`config.mk`:
```
export PLATFORM = asap7
export DESIGN_NAME = oric_dram_arbiter_flat
export DESIGN_NICKNAME = d
export VERILOG_FILES = /design/src/rtl/oric_mem_pkg.sv /design/src/rtl/oric_dram_arbiter_if.sv /design/src/rtl/oric_slot_timer.sv /design/src/rtl/oric_dram_arbiter.sv /design/src/flat_wrapper.sv
export SDC_FILE = /design/constraint.sdc
export NUM_CORES = 1
export LEC_CHECK = 0
export ABC_AREA = 1
export BUFFER_PORTS_ARGS = -buffer_cell BUFx2_ASAP7_75t_R
export CORE_MARGIN = 1
export CORE_UTILIZATION = 53
export CORNER = TC
export CTS_CLUSTER_SIZE = 14
export DETAILED_ROUTE_END_ITERATION = 16
export PLACE_DENSITY = 0.84
export SKIP_CTS_REPAIR_TIMING = 1
export SYNTH_ARGS = -nofsm -noshare
export SYNTH_HDL_FRONTEND = slang
export SYNTH_SLANG_ARGS = --single-unit
```
`constraint.sdc`:
```
# times in ps, capacitances in fF
create_clock -name CLK -period 545 [get_ports CLK]
set_input_delay 81.75 -clock CLK [delete_from_list [all_inputs] [get_ports CLK]]
set_output_delay 81.75 -clock CLK [all_outputs]
set_load 1 [all_outputs]
```
`src/rtl/oric_mem_pkg.sv`:
```
// Shared types and constants for the Oric DRAM slot arbiter.
// The 12-phase line is split into three 4-phase slots A, B and C.
package oric_mem_pkg;

    typedef enum logic [1:0] {
        OwnCpu     = 2'd0,
        OwnVideo   = 2'd1,
        OwnRefresh = 2'd2,
        OwnDma     = 2'd3
    } owner_e;

    typedef enum logic [1:0] {
        SlotA = 2'd0,
        SlotB = 2'd1,
        SlotC = 2'd2
    } slot_e;

    localparam logic [3:0] SlotABase = 4'd0;
    localparam logic [3:0] SlotBBase = 4'd4;
    localparam logic [3:0] SlotCBase = 4'd8;
    localparam logic [3:0] PhaseLast = 4'd11;

    localparam logic [7:0] IO_PAGE       = 8'h03;
    localparam logic [2:0] DMA_BURST_MAX = 3'd4;

    function automatic slot_e slot_of(input logic [3:0] phase);
        if (phase >= SlotCBase) begin
            return SlotC;
        end else if (phase >= SlotBBase) begin
            return SlotB;
        end
        return SlotA;
    endfunction

endpackage

```
`src/rtl/oric_dram_arbiter_if.sv`:
```
// Bus bundle between the DRAM arbiter and the rest of the machine.
// The arbiter side uses the slave modport.
interface oric_dram_arbiter_if;

    logic        vid_en;
    logic [15:0] vid_addr;
    logic [15:0] cpu_addr;
    logic        cpu_rnw;
    logic        nMAP;
    logic        dma_req;
    logic [15:0] dma_addr;
    logic        dma_rnw;

    logic [7:0]  RC;
    logic        RAS;
    logic        CAS;
    logic        WE;
    logic        PHI;
    logic        RDY;
    logic        dma_ack;
    logic        vid_strobe;
    logic [1:0]  owner;

    modport master (
        output vid_en, vid_addr, cpu_addr, cpu_rnw, nMAP, dma_req, dma_addr, dma_rnw,
        input  RC, RAS, CAS, WE, PHI, RDY, dma_ack, vid_strobe, owner
    );

    modport slave (
        input  vid_en, vid_addr, cpu_addr, cpu_rnw, nMAP, dma_req, dma_addr, dma_rnw,
        output RC, RAS, CAS, WE, PHI, RDY, dma_ack, vid_strobe, owner
    );

endinterface

```
`src/rtl/oric_slot_timer.sv`:
```
// Free-running 12-phase line counter with current and next-phase slot decodes.
// Next-phase decodes let the arbiter register its outputs aligned to the phase.
module oric_slot_timer
    import oric_mem_pkg::*;
(
    input  logic       CLK,
    input  logic       nRESET,
    output logic [1:0] p_o,
    output logic [1:0] nxt_p_o,
    output slot_e      nxt_slot_o
);

    logic [3:0] phase_q, phase_d;

    always_comb begin
        phase_d = (phase_q == PhaseLast) ? SlotABase : phase_q + 4'd1;
    end

    always_ff @(posedge CLK or negedge nRESET) begin
        if (!nRESET) begin
            phase_q <= SlotABase;
        end else begin
            phase_q <= phase_d;
        end
    end

    assign p_o        = phase_q[1:0];
    assign nxt_p_o    = phase_d[1:0];
    assign nxt_slot_o = slot_of(phase_d);

endmodule

```
`src/rtl/oric_dram_arbiter.sv`:
```
// Oric DRAM arbiter: assigns video/refresh/CPU/DMA owners per slot and
// generates RAS/CAS/WE, the multiplexed row/column address and CPU handshakes.
module oric_dram_arbiter
    import oric_mem_pkg::*;
(
    input  logic              CLK,
    input  logic              nRESET,
    oric_dram_arbiter_if.slave bus_io
);

    logic [1:0] p, nxt_p;
    slot_e      nxt_slot;

    oric_slot_timer u_timer (
        .CLK        (CLK),
        .nRESET     (nRESET),
        .p_o        (p),
        .nxt_p_o    (nxt_p),
        .nxt_slot_o (nxt_slot)
    );

    owner_e     owner_q, owner_d, owner_new;
    logic [2:0] burst_q, burst_d;
    logic [6:0] row_q, row_d;
    logic       ras_q, ras_d, cas_q, cas_d, we_q, we_d, phi_q, phi_d;
    logic       rdy_q, rdy_d, ack_q, ack_d, vstr_q, vstr_d;
    logic       grant, active, cpu_block, writes;
    logic [15:0] addr;

    always_comb begin
        grant     = bus_io.dma_req && bus_io.cpu_rnw && (burst_q < DMA_BURST_MAX);
        cpu_block = (bus_io.cpu_addr[15:8] == IO_PAGE) ||
                    ((bus_io.cpu_addr[15:14] == 2'b11) && bus_io.nMAP);

        if (nxt_slot == SlotC) begin
            owner_new = grant ? OwnDma : OwnCpu;
        end else begin
            owner_new = bus_io.vid_en ? OwnVideo : OwnRefresh;
        end
        owner_d = (nxt_p == 2'd0) ? owner_new : owner_q;

        burst_d = burst_q;
        if ((nxt_p == 2'd0) && (nxt_slot == SlotC)) begin
            burst_d = grant ? burst_q + 3'd1 : 3'd0;
        end

        row_d = row_q;
        if ((owner_q == OwnRefresh) && (p == 2'd3)) begin
            row_d = row_q + 7'd1;
        end

        unique case (owner_d)
            OwnCpu:  writes = !bus_io.cpu_rnw;
            OwnDma:  writes = !bus_io.dma_rnw;
            default: writes = 1'b0;
        endcase

        // A CPU owner outside slot C only happens in the slot following reset; keep it idle.
        active = !((owner_d == OwnCpu) && (nxt_slot != SlotC));
        ras_d  = active && (nxt_p != 2'd0);
        cas_d  = active && nxt_p[1] && (owner_d != OwnRefresh) &&
                 !((owner_d == OwnCpu) && cpu_block);
        we_d   = cas_d && writes;
        phi_d  = (nxt_slot == SlotC);
        rdy_d  = (owner_d != OwnDma);
        ack_d  = (owner_d == OwnDma) && (nxt_p == 2'd3);
        vstr_d = (owner_d == OwnVideo) && (nxt_p == 2'd3);
    end

    always_ff @(posedge CLK or negedge nRESET) begin
        if (!nRESET) begin
            owner_q <= OwnCpu;
            burst_q <= 3'd0;
            row_q   <= 7'd0;
            ras_q   <= 1'b0;
            cas_q   <= 1'b0;
            we_q    <= 1'b0;
            phi_q   <= 1'b0;
            rdy_q   <= 1'b1;
            ack_q   <= 1'b0;
            vstr_q  <= 1'b0;
        end else begin
            owner_q <= owner_d;
            burst_q <= burst_d;
            row_q   <= row_d;
            ras_q   <= ras_d;
            cas_q   <= cas_d;
            we_q    <= we_d;
            phi_q   <= phi_d;
            rdy_q   <= rdy_d;
            ack_q   <= ack_d;
            vstr_q  <= vstr_d;
        end
    end

    always_comb begin
        addr = 16'h0000;
        unique case (owner_q)
            OwnCpu:   addr = bus_io.cpu_addr;
            OwnVideo: addr = bus_io.vid_addr;
            OwnDma:   addr = bus_io.dma_addr;
            default:  addr = 16'h0000;
        endcase
    end

    assign bus_io.RC         = (owner_q == OwnRefresh) ? {1'b0, row_q} :
                               (p[1] ? addr[7:0] : addr[15:8]);
    assign bus_io.RAS        = ras_q;
    assign bus_io.CAS        = cas_q;
    assign bus_io.WE         = we_q;
    assign bus_io.PHI        = phi_q;
    assign bus_io.RDY        = rdy_q;
    assign bus_io.dma_ack    = ack_q;
    assign bus_io.vid_strobe = vstr_q;
    assign bus_io.owner      = owner_q;

endmodule

```
`src/flat_wrapper.sv`:
```
// flat-port wrapper written by rule: the top's interface ports become plain ports
module oric_dram_arbiter_flat import oric_mem_pkg::*;
  (CLK, nRESET, bus_io_vid_en, bus_io_vid_addr, bus_io_cpu_addr, bus_io_cpu_rnw, bus_io_nMAP, bus_io_dma_req, bus_io_dma_addr, bus_io_dma_rnw, bus_io_RC, bus_io_RAS, bus_io_CAS, bus_io_WE, bus_io_PHI, bus_io_RDY, bus_io_dma_ack, bus_io_vid_strobe, bus_io_owner);
  oric_dram_arbiter_if bus_io_i ();
  input  logic CLK;
  input  logic nRESET;
  input wire logic [$bits(bus_io_i.vid_en)-1:0] bus_io_vid_en;
  input wire logic [$bits(bus_io_i.vid_addr)-1:0] bus_io_vid_addr;
  input wire logic [$bits(bus_io_i.cpu_addr)-1:0] bus_io_cpu_addr;
  input wire logic [$bits(bus_io_i.cpu_rnw)-1:0] bus_io_cpu_rnw;
  input wire logic [$bits(bus_io_i.nMAP)-1:0] bus_io_nMAP;
  input wire logic [$bits(bus_io_i.dma_req)-1:0] bus_io_dma_req;
  input wire logic [$bits(bus_io_i.dma_addr)-1:0] bus_io_dma_addr;
  input wire logic [$bits(bus_io_i.dma_rnw)-1:0] bus_io_dma_rnw;
  output wire logic [$bits(bus_io_i.RC)-1:0] bus_io_RC;
  output wire logic [$bits(bus_io_i.RAS)-1:0] bus_io_RAS;
  output wire logic [$bits(bus_io_i.CAS)-1:0] bus_io_CAS;
  output wire logic [$bits(bus_io_i.WE)-1:0] bus_io_WE;
  output wire logic [$bits(bus_io_i.PHI)-1:0] bus_io_PHI;
  output wire logic [$bits(bus_io_i.RDY)-1:0] bus_io_RDY;
  output wire logic [$bits(bus_io_i.dma_ack)-1:0] bus_io_dma_ack;
  output wire logic [$bits(bus_io_i.vid_strobe)-1:0] bus_io_vid_strobe;
  output wire logic [$bits(bus_io_i.owner)-1:0] bus_io_owner;
  assign bus_io_i.vid_en = bus_io_vid_en;
  assign bus_io_i.vid_addr = bus_io_vid_addr;
  assign bus_io_i.cpu_addr = bus_io_cpu_addr;
  assign bus_io_i.cpu_rnw = bus_io_cpu_rnw;
  assign bus_io_i.nMAP = bus_io_nMAP;
  assign bus_io_i.dma_req = bus_io_dma_req;
  assign bus_io_i.dma_addr = bus_io_dma_addr;
  assign bus_io_i.dma_rnw = bus_io_dma_rnw;
  assign bus_io_RC = bus_io_i.RC;
  assign bus_io_RAS = bus_io_i.RAS;
  assign bus_io_CAS = bus_io_i.CAS;
  assign bus_io_WE = bus_io_i.WE;
  assign bus_io_PHI = bus_io_i.PHI;
  assign bus_io_RDY = bus_io_i.RDY;
  assign bus_io_dma_ack = bus_io_i.dma_ack;
  assign bus_io_vid_strobe = bus_io_i.vid_strobe;
  assign bus_io_owner = bus_io_i.owner;
  oric_dram_arbiter u_core (.CLK(CLK), .nRESET(nRESET), .bus_io(bus_io_i));
endmodule
```
; Word-level counts from Yosys, hierarchy flattened
; Cells that the tools add are included.
[classes]
n_mux = 15
n_lt_le_gt_ge = 3
addsub = 3
reduce_logical = 23
n_eq_ne = 14
[ops]
columns = cell, n
row1 = case mux 16 bit (3 select lines), 1
row2 = 2-to-1 mux 8 bit, 2
row3 = "== test 2 bit, second input constant", 7
row4 = logical AND 1 bit, 14
row5 = 2-to-1 mux 2 bit, 7
row6 = "== test 8 x 2 -> 1 bit, second input constant", 1
row7 = "adder 7 x 1 -> 7 bit, second input constant", 1
row8 = zero test 2 bit, 3
row9 = "!= test 2 bit, second input constant", 3
row10 = "adder 4 x 1 -> 4 bit, second input constant", 1
row11 = "== test 2 x 1 -> 1 bit, second input constant", 2
row12 = "== test 4 bit, second input constant", 1
row13 = "greater-or-equal comparator 4 x 3 -> 1 bit, second input constant", 1
row14 = "greater-or-equal comparator 4 bit, second input constant", 1
row15 = zero test 1 bit, 4
row16 = 2-to-1 mux 4 bit, 1
row17 = "adder 3 x 1 -> 3 bit, second input constant", 1
row18 = "less-than comparator 3 bit, second input constant", 1
row19 = 2-to-1 mux 3 bit, 1
row20 = 2-to-1 mux 1 bit, 2
row21 = case mux 1 bit (2 select lines), 1
row22 = nonzero test 2 bit, 1
row23 = logical OR 1 bit, 1
[totals]
reg_bits = 23
wordCells = 69
input_bits = 55

; Longest topological paths before layout
; Gate-level depths: netlist of the first run.
[logic_depth]
ltp_word = 16
depth_mapped = 10
depth_no_buf = 10

; By module
; From an unflattened synthesis of the first run, not the netlist that was laid out.
[hier_totals]
hier_cells = 205
area_unflattened_um2 = 27.060
[modules_own_cells]
columns = module, seq_area_each_um2, cells_each, area_each_um2, n_inst
row1 = oric_dram_arbiter, 7.203, 181, 23.430, 1
row2 = oric_slot_timer, 1.516, 24, 3.630, 1

; Least setup slack after synthesis of the first run
; No wires, ideal clock.
[synth_path]
path_kind = reg2out
startpoint = register u_core.owner_q[1], in the netlist u_core.bus_io.owner[1]
endpoint = output port bus_io_RC[6]
setup_slack_ps = 248.8
arrival_time_ps = 214.5
stages_incl_launch_ff = 7
path_buffers = 1
cell_sequence = DFFASRHQNx1 -> INVx2 -> NOR2x1 -> BUFx2 -> AO21x1 -> AOI221x1 -> OAI22x1
[synth_between]
elab_chain_cells = 4
word_cells_on_any_way = 7
classes_between = eq/ne: 3 / mux: 3 / reduce/logical: 1
[synth_rtl]
columns = element, line
row1 = start: declaration, oric_dram_arbiter.sv:22  ; owner_e owner_q, owner_d, owner_new;
row2 = start signal: assignment, oric_dram_arbiter.sv:72  ; owner_q <= OwnCpu;
row3 = start signal: assignment, oric_dram_arbiter.sv:83  ; owner_q <= owner_d;
row4 = == test 2 bit (tied with other cells), oric_dram_arbiter.sv:98  ; unique case (owner_q)
row5 = case mux 16 bit (3 select lines), oric_dram_arbiter.sv:98
row6 = 2-to-1 mux 8 bit, oric_dram_arbiter.sv:107  ; (p[1] ? addr[7:0] : addr[15:8]);
row7 = 2-to-1 mux 8 bit *, oric_dram_arbiter.sv:106  ; assign bus_io.RC = (owner_q == OwnRefresh) ? {1'b0, row_q} :
row8 = end: declaration, flat_wrapper.sv:15  ; output wire logic [$bits(bus_io_i.RC)-1:0] bus_io_RC;
; Mark *: on every way between the ends. The rest lies on a longest branch, timed or not.

; Final worst setup path of the first run
[layout_path]
startpoint = register u_core.owner_q[0], in the netlist u_core.bus_io.owner[0]
endpoint = output port bus_io_RC[0]
; The elaborated chain is that of the path after synthesis.

==> impl_results.rst, run 1 <==
.. list-table::
   :header-rows: 1

   * - Metric
     - Value
   * - Length of routed M3 wiring
     - 217 µm
   * - Fin Hold WS
     - 35.7 ps
   * - H-tree levels
     - 1
   * - Time the worst path needs with I/O delays and setup
     - between 400 and 500 ps
   * - CP Max Fanout
     - 16
   * - Post-route M2 wirelength
     - 160 µm
   * - Total detailed-routing wirelength
     - 491 µm
   * - IO Count
     - 72
   * - Most used cell along the critical path
     - AO21x1_ASAP7_75t_R
   * - Layout net count
     - between 300 and 400
   * - Total leakage power
     - 20.6 nW
   * - Detailed-placement wirelength estimate
     - 404 µm
   * - Reg2Reg Capture Point
     - u_core.bus_io.WE
   * - Num rows
     - 23
   * - Proportion of total power due to net switching
     - 0.359
   * - Max-slew violations
     - 0
   * - Effective utilization at floorplan
     - 0.559
   * - Endpoint kind of the worst setup timing path
     - primary output
   * - Worst slew margin relative to its limit
     - 0.619
   * - Part of the power in the clock network
     - 0.224
   * - Synth Register Bits
     - 22
   * - Clock tree root buffer cell
     - BUFx2_ASAP7_75t_R
   * - Seq pwr share
     - 0.450
   * - Placed instance count
     - slightly below 300
   * - # clock sinks
     - 22
   * - Portion of synthesized cell area occupied by the leading cell type
     - 0.371
   * - Global placer's final weighted congestion
     - between 0.5 and 0.6
   * - Number of antenna repair diodes
     - 0
   * - Count of different cell masters after synthesis
     - 25
   * - Remaining DRCs
     - 0
   * - Wire length of the first global-routing pass
     - 759 µm
   * - Post-Syn Instances
     - 165
   * - Worst reg2reg path startpoint
     - u_core.u_timer.phase_q[1]
   * - Fraction of final layout cells sized beyond drive strength 1
     - 0.398
   * - Synthesis warning total
     - 1
   * - Share of synthesized area occupied by flip-flops and latches
     - 0.371
   * - Pin slew with the least headroom to its limit
     - around 120 ps
   * - Outcome
     - completed
   * - Total of max-cap violations
     - 0
   * - GRT Residual Overflow
     - 0
   * - Detail-routed via count per cell
     - 6.30
   * - Ordered list of cells on the worst path
     - NOR2x1, AO21x1, AO221x1, AO21x1, BUFx2
   * - Arrival time worst endpoint
     - 336 ps
   * - Skew-Pair Late Insertion Delay
     - 50 ps
   * - RSZ-0062 raised after global routing
     - no
   * - Number of cells on the worst reg-to-reg path
     - 9
   * - Largest stage delay on the critical path
     - between 100 and 150 ps
   * - All-Layer GR Usage
     - 0.0848
   * - Library cell with the largest summed area after synthesis
     - DFFASRHQNx1_ASAP7_75t_R
   * - Largest clock skew in the final design
     - 6.87 ps
   * - Count of input and output buffers
     - between 70 and 80
   * - Type of origin of the critical path
     - register
   * - Mapped cell area
     - 22.5 µm²
   * - Post-layout instance count excluding filler cells
     - 302
   * - Synthesis-to-finish area growth
     - 32.7%
   * - Required time reported for the critical path endpoint
     - roughly 460 ps
   * - Average wire per standard cell
     - 1.63 µm
   * - Slack of the worst reg-to-reg path
     - 210 ps
   * - TNS Setup
     - 0 ps
   * - Type of the tightest min-delay check
     - input port to asynchronous set/reset pin
   * - Cell internal power dissipation
     - between 60 and 70 µW
   * - Post-route total power
     - roughly 96 µW
   * - Cell types with the largest area share after synthesis
     - DFFASRHQNx1_ASAP7_75t_R, AO21x1_ASAP7_75t_R, AO221x1_ASAP7_75t_R
   * - Total of endpoints with negative setup slack in the final report
     - 0
   * - Hold Fails Final Rpt
     - 0
   * - Highest routed layer
     - M5
   * - Clk buf depth
     - 2
   * - Combinational Power Share
     - 0.326
   * - M4 Wirelength
     - 60 µm
   * - Die H
     - 8.52 µm
   * - DIE AREA
     - a little over 70 µm²
   * - Highest ir drop seen on vdd
     - 1.64 mV
   * - Fraction of the cycle the final worst path needs
     - 0.766
   * - Fill count
     - 243
   * - Number of global-route vias before repair
     - 1777
   * - CTS tree
     - built
   * - Final core occ
     - 0.742
   * - Pin count of the biggest net entering global routing
     - 23
   * - DR pass1 iterations
     - 4
   * - Total CTS buffers
     - 3
   * - DRT iter0 DRCs
     - 14
   * - Slowest cell on crit path
     - DFFASRHQNx1_ASAP7_75t_R
   * - Avg Inst Size Synth
     - about 0.14 µm²
   * - Die X-Extent
     - 8.52 µm
   * - Number of antenna-violating nets in the routed design
     - 0
   * - Type of the setup path with the least slack
     - register to primary output
   * - Vias after detailed routing
     - 1903
   * - Post-CTS clock slew at the launch and capture registers of the worst setup and hold paths
     - 43 ps
   * - Switching power of the nets
     - roughly 35 µW
   * - Maximum frequency from static timing analysis
     - between 2 and 2.5 GHz
   * - Core Box Area
     - approximately 40 µm²
   * - Power density normalized to cell area
     - between 3000 and 4000 mW/mm²
[placed cells by master, fill, tap and decap left out]
cell / n
AND2x2_ASAP7_75t_R: 3
AND3x1_ASAP7_75t_R: 2
AO21x1_ASAP7_75t_R: 23
AO221x1_ASAP7_75t_R: 12
AO32x1_ASAP7_75t_R: 1
AOI21x1_ASAP7_75t_R: 4
AOI221x1_ASAP7_75t_R: 4
BUFx2_ASAP7_75t_R: 74
DFFASRHQNx1_ASAP7_75t_R: 22
INVx1_ASAP7_75t_R: 25
INVx2_ASAP7_75t_R: 3
INVx3_ASAP7_75t_R: 1
INVx4_ASAP7_75t_R: 1
NAND2x1_ASAP7_75t_R: 8
NAND2x2_ASAP7_75t_R: 5
NAND3x1_ASAP7_75t_R: 2
NOR2x1_ASAP7_75t_R: 20
NOR2x2_ASAP7_75t_R: 3
NOR3x1_ASAP7_75t_R: 2
OA21x2_ASAP7_75t_R: 4
OAI21x1_ASAP7_75t_R: 4
OAI22x1_ASAP7_75t_R: 2
OR3x1_ASAP7_75t_R: 1
TIEHIx1_ASAP7_75t_R: 22
XNOR2x2_ASAP7_75t_R: 2
XOR2x2_ASAP7_75t_R: 6
[per-layer routing]
layer | GRT usage | vias up
M1 | - | 716
M2 | 0.179 | 980
M3 | 0.164 | 153
M4 | 0.0322 | 54
M5 | 0.0419 | 0
M6 | 0 | 0
M7 | 0 | -
[cells in the mapped netlist]
library cell,n
AND2x2_ASAP7_75t_R,3
XNOR2x2_ASAP7_75t_R,2
AO221x1_ASAP7_75t_R,12
OAI21x1_ASAP7_75t_R,4
AOI21x1_ASAP7_75t_R,4
AO32x1_ASAP7_75t_R,1
INVx2_ASAP7_75t_R,3
OR3x1_ASAP7_75t_R,1
TIEHIx1_ASAP7_75t_R,1
AO21x1_ASAP7_75t_R,23
NOR2x1_ASAP7_75t_R,20
BUFx2_ASAP7_75t_R,5
OA21x2_ASAP7_75t_R,4
DFFASRHQNx1_ASAP7_75t_R,22
INVx1_ASAP7_75t_R,25
NOR2x2_ASAP7_75t_R,3
NAND3x1_ASAP7_75t_R,2
INVx4_ASAP7_75t_R,1
NOR3x1_ASAP7_75t_R,2
OAI22x1_ASAP7_75t_R,2
AND3x1_ASAP7_75t_R,2
AOI221x1_ASAP7_75t_R,4
NAND2x1_ASAP7_75t_R,8
NAND2x2_ASAP7_75t_R,5
XOR2x2_ASAP7_75t_R,6
[registers in the layout, indices dropped and copies added (netlist names)]
name	cells
u_core.u_timer.phase_q	3
u_core.bus_io.WE	1
u_core.bus_io.vid_strobe	1
u_core.row_q	7
u_core.bus_io.RDY	1
u_core.bus_io.PHI	1
u_core.bus_io.CAS	1
u_core.bus_io.owner	2
u_core.bus_io.dma_ack	1
u_core.bus_io.RAS	1
u_core.burst_q	3
[how the worst max path moves through the flow]
stage	from	end	cells after the start
floorplan	u_core.bus_io.owner[1]	bus_io_RC[6]	6
global placement	u_core.bus_io.owner[0]	bus_io_RC[5]	5
detailed placement	u_core.bus_io.owner[0]	bus_io_RC[2]	5
CTS	u_core.bus_io.owner[0]	bus_io_RC[5]	5
global route	u_core.bus_io.owner[0]	bus_io_RC[5]	5
finish	u_core.bus_io.owner[0]	bus_io_RC[0]	5
[per-stage QoR]
stage	area, µm²	setup WS (ps)
after detailed placement	29.6	192
after global placement	29.6	192
after floorplan	23.4	249
after global routing	29.9	116
after CTS	29.9	130
final	29.9	128
[area by class of cell]
type                       count  area [µm²]  share of cell area
multi-input combinational    108        12.4               0.415
tap                           46        1.34              0.0449
timing repair buffer          71        5.18               0.173
sequential                    22        8.34               0.279
inverter                      29        1.36              0.0454
tie                           22       0.962              0.0322
clock inverter                 1      0.0729             0.00244
clock buffer                   3       0.219             0.00732
[power by group through the flow]
stage / Combinational [mW] / Clock [mW] / Sequential, mW
after detailed placement: 0.0312 / 0 / 0.0447
after global placement: 0.0310 / 0 / 0.0445
after floorplan: 0.0194 / 0 / 0.0438
after global routing: 0.0328 / 0.0235 / 0.0437
final: 0.0314 / 0.0216 / 0.0434
after CTS: 0.0314 / 0.0218 / 0.0434
[critical path, delay by kind of cell, from the launching register on]
| kind | cells | cell delay (ps) |
|---|---|---|
| buf+inv | 1 | 20 |
| simple gates | 1 | 71 |
| flops | 1 | 100 |
| compound gates | 3 | 92 |
[cells by family after synthesis]
kind of cell,synth area share
flops,0.371
buf+inv,0.0765
compound gates,0.281
other cells,0.00194
simple gates,0.213
xor+xnor,0.0570
Note: power is estimated with default switching activity, not from simulation.
==> inputs of run 2 (changes only) <==
- CORE_UTILIZATION: 53 -> 50
- PLACE_DENSITY: 0.84 -> 0.8
- clock period: 545 -> 410 ps (I/O delays scaled with it)
==> run 2 against run 1 <==
Wire length rose by 3.3%. Non-clock buffer count grew 1. Clock skew fell by 2.9 ps. Cell count increased by 0.66%. Clock-buffer cell count unchanged. Die area increased by 4.6%. Register-to-register slack got worse by 120 ps. Hold slack got worse by 16 ps. Worst setup slack worse by 110 ps. Critical path depth did not move. Clock power rose by 19%. Critical endpoint unchanged. Largest power group unchanged.
==> impl_results.rst, run 2 (synthesis results as in run 1) <==
.. list-table::
   :header-rows: 1

   * - Metric
     - Value
   * - Global placer's final weighted congestion
     - around 0.55
   * - Power density normalized to cell area
     - 4180 mW/mm²
   * - Largest registers
     - u_core.row_q: 7 flops, u_core.burst_q: 3 flops, u_core.u_timer.phase_q: 3 flops
   * - Total of endpoints with negative setup slack in the final report
     - 0
   * - Number of flip-flops in the largest register
     - 7
   * - Commonest non-fill, non-tap cell in the layout
     - BUFx2_ASAP7_75t_R
   * - Maximum frequency from static timing analysis
     - roughly 2.5 GHz
   * - Cell internal power dissipation
     - 81.2 µW
   * - Fill count
     - 258
   * - Total CTS buffers
     - 3
   * - Type of the tightest min-delay check
     - input port to asynchronous set/reset pin
   * - Endpoint kind of the worst setup timing path
     - primary output
   * - Effective utilization at floorplan
     - 0.523
   * - Die X-Extent
     - 8.71 µm
   * - All-Layer GR Usage
     - 0.0812
   * - Post-Place Setup Slack
     - around 81 ps
   * - Hold Fails Final Rpt
     - 0
   * - Detail-routed via count per cell
     - around 6.1
   * - Placed instance count
     - 301
   * - Wire length of the first global-routing pass
     - 791 µm
   * - Number of antenna repair diodes
     - 0
   * - Total leakage power
     - ~21 nW
   * - Clock tree root buffer cell
     - BUFx2_ASAP7_75t_R
   * - CTS tree
     - built
   * - CP Max Fanout
     - 16
   * - Largest stage delay on the critical path
     - 97 ps
   * - Pin slew with the least headroom to its limit
     - 114 ps
   * - Fraction of final layout cells sized beyond drive strength 1
     - 0.398
   * - Total detailed-routing wirelength
     - 507 µm
   * - Part of the power in the clock network
     - 0.205
   * - Outcome
     - completed
   * - RSZ-0062 raised after global routing
     - no
   * - Final Instance Area
     - 29.9 µm²
   * - Die H
     - 8.71 µm
   * - Proportion of total power due to net switching
     - 0.351
   * - Total of max-cap violations
     - 0
   * - Required time reported for the critical path endpoint
     - 349 ps
   * - Skew-Pair Late Insertion Delay
     - 47 ps
   * - Type of the setup path with the least slack
     - register to primary output
   * - Fin Hold WS
     - 20.0 ps
   * - Commonest cells after routing, fill and taps aside
     - BUFx2_ASAP7_75t_R, INVx1_ASAP7_75t_R, AO21x1_ASAP7_75t_R
   * - Largest clock skew in the final design
     - 3.96 ps
   * - Fraction of the cycle the final worst path needs
     - 0.957
   * - Num rows
     - 24
   * - Core Box Area
     - ~43 µm²
   * - Most used cell along the critical path
     - AO21x1_ASAP7_75t_R
   * - Max-slew violations
     - 0
   * - Area occupied by registers
     - 8.34 µm²
   * - Count of input and output buffers
     - 71
   * - Post-layout instance count excluding filler cells
     - 304
   * - IO Count
     - 72
   * - TNS Setup
     - 0 ps
   * - Worst slew margin relative to its limit
     - 0.645
   * - H-tree levels
     - 1
   * - Seq pwr share
     - 0.463
   * - Placed standard-cell area
     - 29.7 µm²
   * - Layout net count
     - around 310
   * - Arrival time worst endpoint
     - 331 ps
   * - Ordered list of cells on the worst path
     - NOR2x1, AO21x1, AO221x1, AO21x1, BUFx2
   * - Slowest cell on crit path
     - DFFASRHQNx1_ASAP7_75t_R
   * - Largest register by flop count
     - u_core.row_q
   * - Number of global-route vias before repair
     - about 1800
   * - Combinational Power Share
     - 0.331
   * - Number of antenna-violating nets in the routed design
     - 0
   * - Switching power of the nets
     - 43.9 µW
   * - Clk buf depth
     - 2
   * - Highest ir drop seen on vdd
     - 1.33 mV
   * - Time the worst path needs with I/O delays and setup
     - about 390 ps
   * - DIE AREA
     - 75.8 µm²
   * - Detailed-placement wirelength estimate
     - 421 µm
   * - Vias after detailed routing
     - roughly 1900
   * - Worst-case setup margin in the final layout
     - 17.6 ps
   * - GRT Residual Overflow
     - 0
   * - Type of origin of the critical path
     - register
   * - Remaining DRCs
     - 0
   * - Pin count of the biggest net entering global routing
     - 23
   * - DRT iter0 DRCs
     - 36
   * - Synthesis-to-finish area growth
     - 33.1%
   * - Multi-input gate area
     - 12.4 µm²
   * - Post-CTS clock slew at the launch and capture registers of the worst setup and hold paths
     - 34 ps
   * - Average wire per standard cell
     - ~1.7 µm
   * - DR pass1 iterations
     - 3
   * - # clock sinks
     - 22
==> run 2: cell types whose count changed in the layout (fill, tap and decap cells not counted), sizes merged <==
cell / before / now
INV: 30 / 29
BUF: 74 / 75
==> run 2: worst paths after layout <==
check,slack (ps),cells past startpoint,to,startpoint
max,18,5,bus_io_RC[0],u_core.bus_io.owner[0]
min,20,1,u_core.burst_q[0],nRESET
max reg2reg,92,9,u_core.bus_io.WE,u_core.u_timer.phase_q[1]
min reg2reg,66,0,u_core.u_timer.phase_q[0],u_core.u_timer.phase_q[0]
max in group asynchronous,338,1,u_core.bus_io.RDY,nRESET
min in group CLK,41,4,u_core.bus_io.WE,bus_io_dma_rnw
==> run 2: cell type report <==
type	instances	area share
clock buffer	3	0.00731
inverter	29	0.0453
tap	48	0.0468
tie	22	0.0321
sequential	22	0.279
timing repair buffer	72	0.176
multi-input combinational	108	0.414
==> run 2: routing by layer <==
metal,up-vias,global-route usage,routed length [µm]
M4,33,0.0232,57
M1,717,-,-
M2,954,0.196,200
M5,0,0.0390,33
M6,0,0,0
M3,154,0.142,215
M7,-,0,0
==> run 2: power by group through the flow <==
| stage | combinational (mW) | sequential, mW | clock, mW |
|---|---|---|---|
| 2_1_floorplan | 0.0258 | 0.0582 | 0 |
| 3_3_place_gp | 0.0412 | 0.0591 | 0 |
| 3_5_place_dp | 0.0414 | 0.0596 | 0 |
| 4_1_cts | 0.0415 | 0.0580 | 0.0259 |
| 5_1_grt | 0.0431 | 0.0583 | 0.0274 |
| 6_report | 0.0415 | 0.0580 | 0.0257 |
==> run 2: through the flow <==
step	util	power, mW
5_1_grt	0.695	0.129
3_3_place_gp	0.690	0.100
4_1_cts	0.695	0.125
2_1_floorplan	-	0.0840
3_5_place_dp	0.690	0.101
6_report	0.695	0.125
==> run 2: critical path, delay by kind of cell (launching register included) <==
kind,cells,cell delay (ps)
compound gates,3,93
buf+inv,1,20
flops,1,97
simple gates,1,71
